### src/rtl/reg_writeback.sv
// Register-file writeback: buffers ALU results in a FIFO, gives load data priority,
// retires one write per clock and holds NZCV. Optional pending mask: REG_WB_PENDING_EN.
module reg_writeback #(
    parameter int unsigned DEPTH = 4
) (
    input  logic        clock,
    input  logic        reset,
    input  logic        alu_valid,
    output logic        alu_ready,
    input  logic [3:0]  alu_rd,
    input  logic        alu_wen,
    input  logic [31:0] alu_result,
    input  logic        alu_set_flags,
    input  logic [3:0]  alu_flags,
    input  logic        mem_valid,
    input  logic [3:0]  mem_rd,
    input  logic [31:0] mem_data,
    output logic [31:0] write_reg,
    output logic [31:0] write_data,
    output logic        regwrite,
    output logic        negative_flag,
    output logic        zero_flag,
    output logic        carry_flag,
`ifdef REG_WB_PENDING_EN
    output logic        overflow_flag,
    output logic [15:0] pending
`else
    output logic        overflow_flag
`endif
);

    localparam int unsigned AW = (DEPTH > 1) ? $clog2(DEPTH) : 1;
    localparam int unsigned CW = AW + 1;

    typedef struct packed {
        logic [3:0]  rd;
        logic        wen;
        logic [31:0] result;
        logic        set_flags;
        logic [3:0]  flags;
    } entry_t;

    entry_t          fifo [DEPTH];
    logic [AW-1:0]   rd_ptr;
    logic [AW-1:0]   wr_ptr;
    logic [CW-1:0]   count;
    logic [3:0]      wr_idx;
    entry_t          head;
    logic            push;
    logic            pop;

    assign alu_ready = !reset && (count < CW'(DEPTH));
    assign push      = alu_valid && alu_ready;
    assign pop       = !mem_valid && (count != '0);
    assign head      = fifo[rd_ptr];
    assign write_reg = {28'd0, wr_idx};

    // FIFO storage carries no reset; occupancy is tracked by the pointers and count.
    always_ff @(posedge clock) begin
        if (!reset && push) begin
            fifo[wr_ptr] <= '{rd: alu_rd, wen: alu_wen, result: alu_result,
                              set_flags: alu_set_flags, flags: alu_flags};
        end
    end

    always_ff @(posedge clock) begin
        if (reset) begin
            rd_ptr        <= '0;
            wr_ptr        <= '0;
            count         <= '0;
            regwrite      <= 1'b0;
            wr_idx        <= '0;
            write_data    <= '0;
            negative_flag <= 1'b0;
            zero_flag     <= 1'b0;
            carry_flag    <= 1'b0;
            overflow_flag <= 1'b0;
        end else begin
            if (push) begin
                wr_ptr <= wr_ptr + AW'(1);
            end
            if (pop) begin
                rd_ptr <= rd_ptr + AW'(1);
            end
            case ({push, pop})
                2'b10:   count <= count + CW'(1);
                2'b01:   count <= count - CW'(1);
                default: count <= count;
            endcase

            // Load data always wins; buffered ALU results wait behind it.
            if (mem_valid) begin
                regwrite   <= 1'b1;
                wr_idx     <= mem_rd;
                write_data <= mem_data;
            end else if (pop) begin
                regwrite   <= head.wen;
                wr_idx     <= head.rd;
                write_data <= head.result;
                if (head.set_flags) begin
                    negative_flag <= head.flags[3];
                    zero_flag     <= head.flags[2];
                    carry_flag    <= head.flags[1];
                    overflow_flag <= head.flags[0];
                end
            end else begin
                regwrite <= 1'b0;
            end
        end
    end

`ifdef REG_WB_PENDING_EN
    // Mark every register targeted by an occupied slot that will write.
    always_comb begin
        logic [AW-1:0] off;
        pending = '0;
        off     = '0;
        for (int unsigned i = 0; i < DEPTH; i++) begin
            off = AW'(i) - rd_ptr;
            if ((CW'(off) < count) && fifo[i].wen) begin
                pending[fifo[i].rd] = 1'b1;
            end
        end
    end
`endif

endmodule

### config.mk
export PLATFORM = ihp-sg13g2
export DESIGN_NAME = reg_writeback
export DESIGN_NICKNAME = d
export VERILOG_FILES = /design/src/rtl/reg_writeback.sv
export SDC_FILE = /design/constraint.sdc
export NUM_CORES = 1
export LEC_CHECK = 0
export ABC_AREA = 1
export BUFFER_PORTS_ARGS = -buffer_cell sg13g2_buf_2
export CAP_MARGIN = 20
export CORE_MARGIN = 24
export CORE_UTILIZATION = 58
export CTS_BUF_LIST = sg13g2_buf_2
export CTS_CLUSTER_DIAMETER = 40
export DETAILED_ROUTE_END_ITERATION = 8
export GPL_TIMING_DRIVEN = 0
export PLACE_DENSITY_LB_ADDON = 0.3
export SLEW_MARGIN = 30
export SYNTH_ARGS = -nofsm -noshare
export SYNTH_HDL_FRONTEND = slang
export SYNTH_SLANG_ARGS = --single-unit
### constraint.sdc
create_clock -name clock -period 1.2 [get_ports clock]
set_input_delay 0.24 -clock clock [delete_from_list [all_inputs] [get_ports clock]]
set_output_delay 0.24 -clock clock [all_outputs]
set_load 0.01 [all_outputs]
Word-level counts from Yosys, hierarchy flattened
Memory sizes are Yosys's and may differ from the RTL's. A register that Yosys moved wholly into a read port is not among the register bits.
Cells that the tools add are included.

storage, ports and cells
  bits of input ports = 82
  RAM bits = 168
  output and inout port bits = 70
  logic and storage cells = 40
  memories = 1
  bits in registers = 48

memories
  memory  words  width  rd ports  clocked after memory_dff  write ports  line  text
  fifo    4      42     1         1                         1            43    entry_t fifo [DEPTH];

cells by class
  equal/unequal tests = 2
  magnitude comparators = 1
  bitwise logic cells = 1
  add/subtract/negate cells = 4
  mux-type cells = 11
  reductions and logical operators = 10

operator list
  cell                                                  count
  two-way mux 32 bit                                    2
  two-way mux 4 bit                                     2
  one-hot mux 3 bit (2 select lines)                    1
  adder 2 x 1 -> 2 bit (second input constant)          2
  logical AND 1 bit                                     4
  two-way mux 1 bit                                     4
  two-way mux 2 bit                                     2
  nonzero test 2 bit                                    2
  adder 3 x 1 -> 3 bit (second input constant)          1
  less-than comparator 3 bit (second input constant)    1
  AND reduction 3 bit                                   1
  nonzero test 3 bit                                    1
  subtractor 3 x 1 -> 3 bit (second input constant)     1
  equality test 2 x 1 -> 1 bit (second input constant)  1
  equality test 2 bit (second input constant)           1
  logical NOT 1 bit                                     2
  NOT 1 bit                                             1

Longest topological paths before layout
Gate-level depths: netlist of the first run.

  depth in word-level cells = 6
  depth in mapped cells = 10
  mapped depth without buffers = 8

Least setup slack after synthesis of the first run
OpenSTA, ideal clock, no wires.

  kind = in2reg
  start point = in reset
  end point = mem fifo[3][10] (netlist name)
  arrival time = 0.930 ns
  path slack = 0.144 ns
  required time = 1.074 ns
  stages = 9
  setup time = 0.126 ns
  path buffers = 4
  cell sequence = buf_8 > nor2_2 > nand2_2 > nor2_2 > nand2_1 > buf_4 > buf_8 > buf_8 > o21ai_1

on the way
  word-level cells in the longest chain between the ends = 6

ends and longest elaborated chain
  item                                     line  text
  start: declaration                       7     input logic reset,
  logical NOT 1 bit                        52    assign alu_ready = !reset && (count < CW'(DEPTH));
  logical AND 1 bit                        52
  named net alu_ready                      9     output logic alu_ready,
  logical AND 1 bit                        53    assign push = alu_valid && alu_ready;
  logical AND 1 bit                        60    if (!reset && push) begin
  two-way mux 1 bit                        60
  two-way mux 1 bit (implied by the code)  61    fifo[wr_ptr] <= '{rd: alu_rd, wen: alu_wen, result: alu_result,
  end: declaration                         43

The timed path passes the listed nets, and every way through them passes these cells.

==> impl_results.md, run 1 <==
- Die W: 228 µm
- Core area: 31300 µm²
- Antenna cells: 0
- IR Drop Worst-Case VDD: 12.5 mV
- Fin crit period: 1.32 ns
- Routed wire length: 60.0 mm
- Clock Tree Root: buf_2
- FILL cells: 967
- Worst Hold Depth: 3
- Pre-CTS setup slack: -0.499 ns
- Final #Nets: 1857
- Max cap viols: 0
- Worst EP arrival: 1.65 ns
- CTS tree: built
- Well Taps: 0
- Tot GR Track Use: 11.8%
- Synthesis-stage register bit count: 218
- CTS Sinks: 218
- RSZ-0062 raised after global routing: yes
- Hold Path Class: input pin to flip-flop
- Setup TNS: -4.51 ns
- Post-synthesis xor/xnor area fraction: 0%
- Share of layout cells above drive strength 1: 19.4%
- Post-synthesis mux area share: 0%
- Crit path cell chain: buf_4 -> buf_1 -> buf_1 -> a21oi_1 -> o21ai_1 -> nand3_1 -> a21oi_1
- RR Endpoint: write_data[14]
- Status: finished, violations left
- Final Cycle Share: 110%
- Largest net degree at the start of global routing: 9
- Final Hold Fails: 0
- Syn-to-layout area delta: 40.2%
- Port Buffers: 121
- Overflow after GRT: 0
- Clk_skew: 0.0471 ns
- Worst r2r path cells: 7
- Antenna Nets Post-Route: 0
- Via Count: 11442
- RD Place Congestion: 0.548
- Cells after Synth: 1192
- Clk Latency, worst-skew pair: 0.47 ns
- Most frequent cells in the layout: o21ai_1, tiehi, dfrbpq_1, buf_2, nand2_1
- Clock buffer depth: 3
- Netlist cell types: 20
- Seq. cell area: 10700 µm²
- Fmax: 758 MHz
- Drt drc: 0
- Startpoint Class: flip-flop
- Worst setup EP type: flip-flop
- I/O pin count: 152
- Commonest non-fill, non-tap cell in the layout: o21ai_1
- Worst R2R Setup Slack: -0.12 ns
- Vias in the first global route: 9554
- Fin. max-slew vios: 0
- Worst path max stage delay: 0.24 ns
- Count of final setup violators: 119
- Synth area leader: dfrbpq_1
- Worst path bufs/invs: 3
- Area occupied by multi-input gates: 6190 µm²
- Worst Tran Pin Value: 0.280 ns
- Pleak: 566 nW
- Max-fanout violation count: 0
- Avg WL per Cell: 33.4 µm
- Initial DRT Pass Iterations: 5
- Clk pin slew, worst setup/hold paths: 0.09 ns
- Synthesized area: 18800 µm²
- Setup CP Type: flip-flop to flip-flop
- Fin area: 26400 µm²
- Critical Path Slowest Stage Cell: buf_1
- Largest delay share family, worst path: buffers and inverters
- Die Y-Extent: 228 µm
- Synth top area cells: dfrbpq_1, o21ai_1, a21oi_1, nand2_1, inv_1
- Setup WS post-layout: -0.119 ns
- Slew HR: 88.8%
- Die area: 52000 µm²
- Hold Crit Start: mem_data[16]
- Failing checks: setup timing
- WP data required: 1.53 ns
- Initial DRC Count: 1161
- Syn_area_per_cell: 15.8 µm²
- Warnings, synthesis: 1
- Dpl hpwl: 35.9 mm
- Post-synthesis compound-gate area fraction: 21.5%
- Hold Crit Endpoint: write_data[16]
- Largest family of logic cells by synthesized area: compound AO/OA/AOI/OAI gates
- Crit-path max FO: 8
- # rows: 46
- Pwr dens: 739 nW/µm²
- Register area share after synthesis: 56.8%
- Final core occ: 84.2%
- Simple-gate share of the synthesized area: 11.1%
- CTS Buf Count: 49
- H-tree depth: 3
- Via density: 6.37
- Initial antenna violation count: 0
- Top-area cell type share of the netlist area: 56.8%
- Global-route wire length before repair: 69.6 mm
- Initial Utilization: 60.1%
- Placed cell area: 22300 µm²
[layer usage]
layer | wire [µm] | global-route usage, %
Metal2 | 27400 | 29.5
Metal3 | 23600 | 18.2
Metal4 | 8630 | 0.695
Metal5 | 435 | 0
[registers in the layout, indices dropped and copies added, names as in the netlist, named ones only]
name           count
write_data        32
overflow_flag      1
fifo             168
wr_idx             4
rd_ptr             2
regwrite           1
negative_flag      1
zero_flag          1
count              3
carry_flag         1
wr_ptr             2
[power breakdown]
part / switching [mW] / total, mW / internal, mW
logic: 2.48 / 4.42 / 1.93
registers: 0.569 / 12.1 / 11.5
clock network: 2.03 / 2.98 / 0.947
[through the flow]
step / std cells / total power, mW / hold slack [ns]
after floorplan: 1436 / 14.0 / 0.266
after global placement: 1557 / 14.9 / 0.277
after detailed placement: 1639 / 15.3 / 0.279
after CTS: 1727 / 18.3 / 0.00130
after global routing: 1795 / 20.1 / -0.0260
final: 1795 / 19.5 / 0.0105
[worst max path at each step]
| stage | from | to | slack (ns) | depth (start not counted) |
|---|---|---|---|---|
| after floorplan | reset | fifo[3][10] | 0.14 | 9 |
| after global placement | mem_valid | write_data[28] | -0.04 | 5 |
| after detailed placement | flip-flop | write_data[27] | -0.50 | 11 |
| after CTS | count[2] | fifo[3][5] | -0.0003 | 9 |
| after global routing | flip-flop | write_data[14] | -0.20 | 7 |
| final | flip-flop | write_data[14] | -0.12 | 7 |
[timing repair]
| action | 4_1_cts | 5_1_grt |
|---|---|---|
| endpoints found under the setup margin | 196 | 188 |
| pin swaps | 35 | 34 |
| gates resized for setup | 146 | 143 |
| setup buffers | 9 | 31 |
| hold buffers | 10 | 40 |
| endpoints found under the hold margin | 16 | 69 |
[cell type report]
type                            instances  area share [%]
Buffer                                112            7.29
Clock buffer                           49            1.69
Clock inverter                         22           0.736
Inverter                              141            2.97
Multi-Input combinational cell        716            23.5
Sequential cell                       218            40.5
Tie cell                              246            6.77
Timing Repair Buffer                  291            16.5
[logic make-up after synthesis]
logic type,count (synthesis)
compound gates,446
buf+inv,256
flops,218
other cells,2
simple gates,270
[tightest hold or removal path, cell delays in order]
cell	delay, ns
buf_2	0.06
a21oi_1	0.08
a21oi_1	0.06
[cell usage after synthesis]
cell type,count
tielo,1
buf_8,10
and3_1,1
buf_2,30
dfrbpq_1,218
buf_1,54
nand3_1,43
inv_1,138
inv_2,3
nor3_1,4
buf_4,21
nor2b_1,5
nand2b_1,5
tiehi,1
a21oi_1,159
nor2_1,15
nand2_1,191
nor2_2,4
nand2_2,2
o21ai_1,287
No activity file was read; power rests on OpenSTA's default activity.
==> run 2, diff against run 1 <==
==> constraint.sdc (replaced) <==
create_clock -name clock -period 1.2 [get_ports clock]
set_input_delay 0.18 -clock clock [delete_from_list [all_inputs] [get_ports clock]]
set_output_delay 0.18 -clock clock [all_outputs]
set_load 0.01 [all_outputs]
==> impl_results.md, run 2 (synthesis results as in run 1) <==
- Initial DRT Pass Iterations: 6
- Area occupied by multi-input gates: 6220 µm²
- RD Place Congestion: 0.548
- Vias in the first global route: 10267
- Dpl hpwl: 35.9 mm
- IR Drop Worst-Case VDD: 13.2 mV
- Non-filler cells, final: 1819
- Commonest non-fill, non-tap cell in the layout: o21ai_1
- Routed wire length: 65.8 mm
- Worst Hold Depth: 4
- Hold Crit Start: mem_valid
- Hold Path Class: input pin to flip-flop
- WHS: 0.0612 ns
- Max cap viols: 0
- Max-fanout violation count: 0
- WP data required: 1.50 ns
- Die area: 52000 µm²
- Seq. cell area: 10700 µm²
- Startpoint Class: flip-flop
- Most flops, register: fifo
- Die W: 228 µm
- Final Cycle Share: 111%
- Worst EP arrival: 1.63 ns
- Overflow after GRT: 0
- Drt drc: 0
- Failing checks: setup timing
- Setup WS post-layout: -0.128 ns
- Via Count: 12069
- Setup CP Type: flip-flop to flip-flop
- Clock network power share: 15.6%
- Final core occ: 86.6%
- Pint: 14.5 mW
- Sequential power share: 61.0%
- Antenna Nets Post-Route: 0
- Max reg flops: 168
- Initial antenna violation count: 0
- Die Y-Extent: 228 µm
- Post-Place Cells: 1639
- Count of final setup violators: 171
- # rows: 46
- Worst setup EP type: flip-flop
- CTS Sinks: 218
- Final Hold Fails: 0
- Final #Nets: 1881
- Fmax: 753 MHz
- Tot GR Track Use: 13.2%
- Initial DRC Count: 1340
- RSZ-0062 raised after global routing: yes
- Worst R2R Setup Slack: -0.13 ns
- Pwr dens: 732 nW/µm²
- Gate power share: 23.4%
- RR Endpoint: fifo[2][5]
- CTS Buf Count: 49
- Sw frac: 27.1%
- Grt peak-use layer: Metal2
- Clk_skew: 0.0431 ns
- I/O pin count: 152
- Syn-to-layout area delta: 44.2%
- Reported net switching power: 5.39 mW
- FILL cells: 853
- Metal3 usage: 19.2%
- Metal4 Usage GRT: 1.97%
- Pleak: 552 nW
- Avg WL per Cell: 36.2 µm
- Worst r2r path cells: 10
- Clock buffer depth: 3
- Share of layout cells above drive strength 1: 20.2%
- Port Buffers: 121
- H-tree depth: 3
- Clock Tree Root: buf_2
- Core area: 31300 µm²
- Well Taps: 0
- Clk Latency, worst-skew pair: 0.49 ns
- Antenna cells: 0
- Status: finished, violations left
- Most frequent cells in the layout: o21ai_1, tiehi, dfrbpq_1, buf_2, nand2_1
- Largest net degree at the start of global routing: 9
- GR Layer Usage Metal2: 33.4%
- Largest regs: fifo: 168 flops, write_data: 32 flops, wr_idx: 4 flops
- Worst Tran Pin Value: 0.313 ns
- Via density: 6.63
- Fin. max-slew vios: 0
- Global-route wire length before repair: 77.8 mm
- CTS tree: built
- Crit-path max FO: 8
- Fin crit period: 1.33 ns
- Initial Utilization: 60.1%
- Clk pin slew, worst setup/hold paths: 0.09 ns
- Slew HR: 87.5%
- R2R Path Start: count[2]
## run 2: changes by cell type in the layout (fill, tap and decap cells not counted), sizes merged
cell,before,now
buf,402,397
dlygate4sd3,50,79
## run 2: how the worst max path moves through the flow
stage	start	endpoint	slack (ns)	depth (start not counted)
floorplan	reset	fifo[3][10]	0.20	9
global placement	mem_valid	write_data[28]	0.02	5
detailed placement	flip-flop	write_data[27]	-0.50	11
CTS	count[2]	fifo[3][5]	-0.0003	9
global route	count[2]	fifo[2][22]	-0.18	10
finish	count[2]	fifo[2][5]	-0.13	10
## run 2: timing repair
action,CTS,global route
resized for setup,146,186
hold buffers,79,0
hold endpoints to repair,194,0
setup buffers,10,28
pin swaps,35,44
setup endpoints to repair,196,197
## run 2: power by group through the flow
stage / Sequential (mW) / Combinational [mW] / Clock (mW)
floorplan: 12.1 / 1.86 / 0
global placement: 12.1 / 2.80 / 0
detailed placement: 12.2 / 3.10 / 0
CTS: 12.0 / 3.64 / 2.79
global route: 12.2 / 4.90 / 3.24
finish: 12.1 / 4.64 / 3.09
## run 2: layer usage
metal   share of wire, %  vias up  wire length, µm
Metal4                16       59            10300
Metal1                 -     5047                -
Metal2                44     5626            29100
Metal5              0.59        -              386
Metal3                39     1337            26000
## run 2: area by class of cell
cell class / instances / area share (%)
plain buffers: 110 / 7.20
clock buffers: 49 / 1.64
clock inverters: 22 / 0.716
inverters: 141 / 2.89
multi-input cells: 716 / 22.9
flip-flops and latches: 218 / 39.4
tie cells: 246 / 6.58
repair buffers: 317 / 18.6
## run 2: per-stage QoR
step                      worst slack, ns  instance area, µm²  power, mW   TNS (ns)
after floorplan                     0.204               20600       14.0          0
after global placement             0.0198               21700       14.9          0
after detailed placement           -0.499               22300       15.3     -59.06
after CTS                       -0.000300               25000       18.4  -0.000300
after global routing               -0.179               27100       20.3     -15.30
final                              -0.128               27100       19.8      -8.39
## run 2: critical path, stage by stage (launching register included)
cell      delay, ns
dfrbpq_2       0.21
nor2_2         0.09
nand2_2        0.13
inv_4          0.05
nand3_1        0.09
buf_2          0.13
buf_8          0.09
buf_16         0.09
buf_16         0.08
buf_16         0.07
o21ai_1        0.13
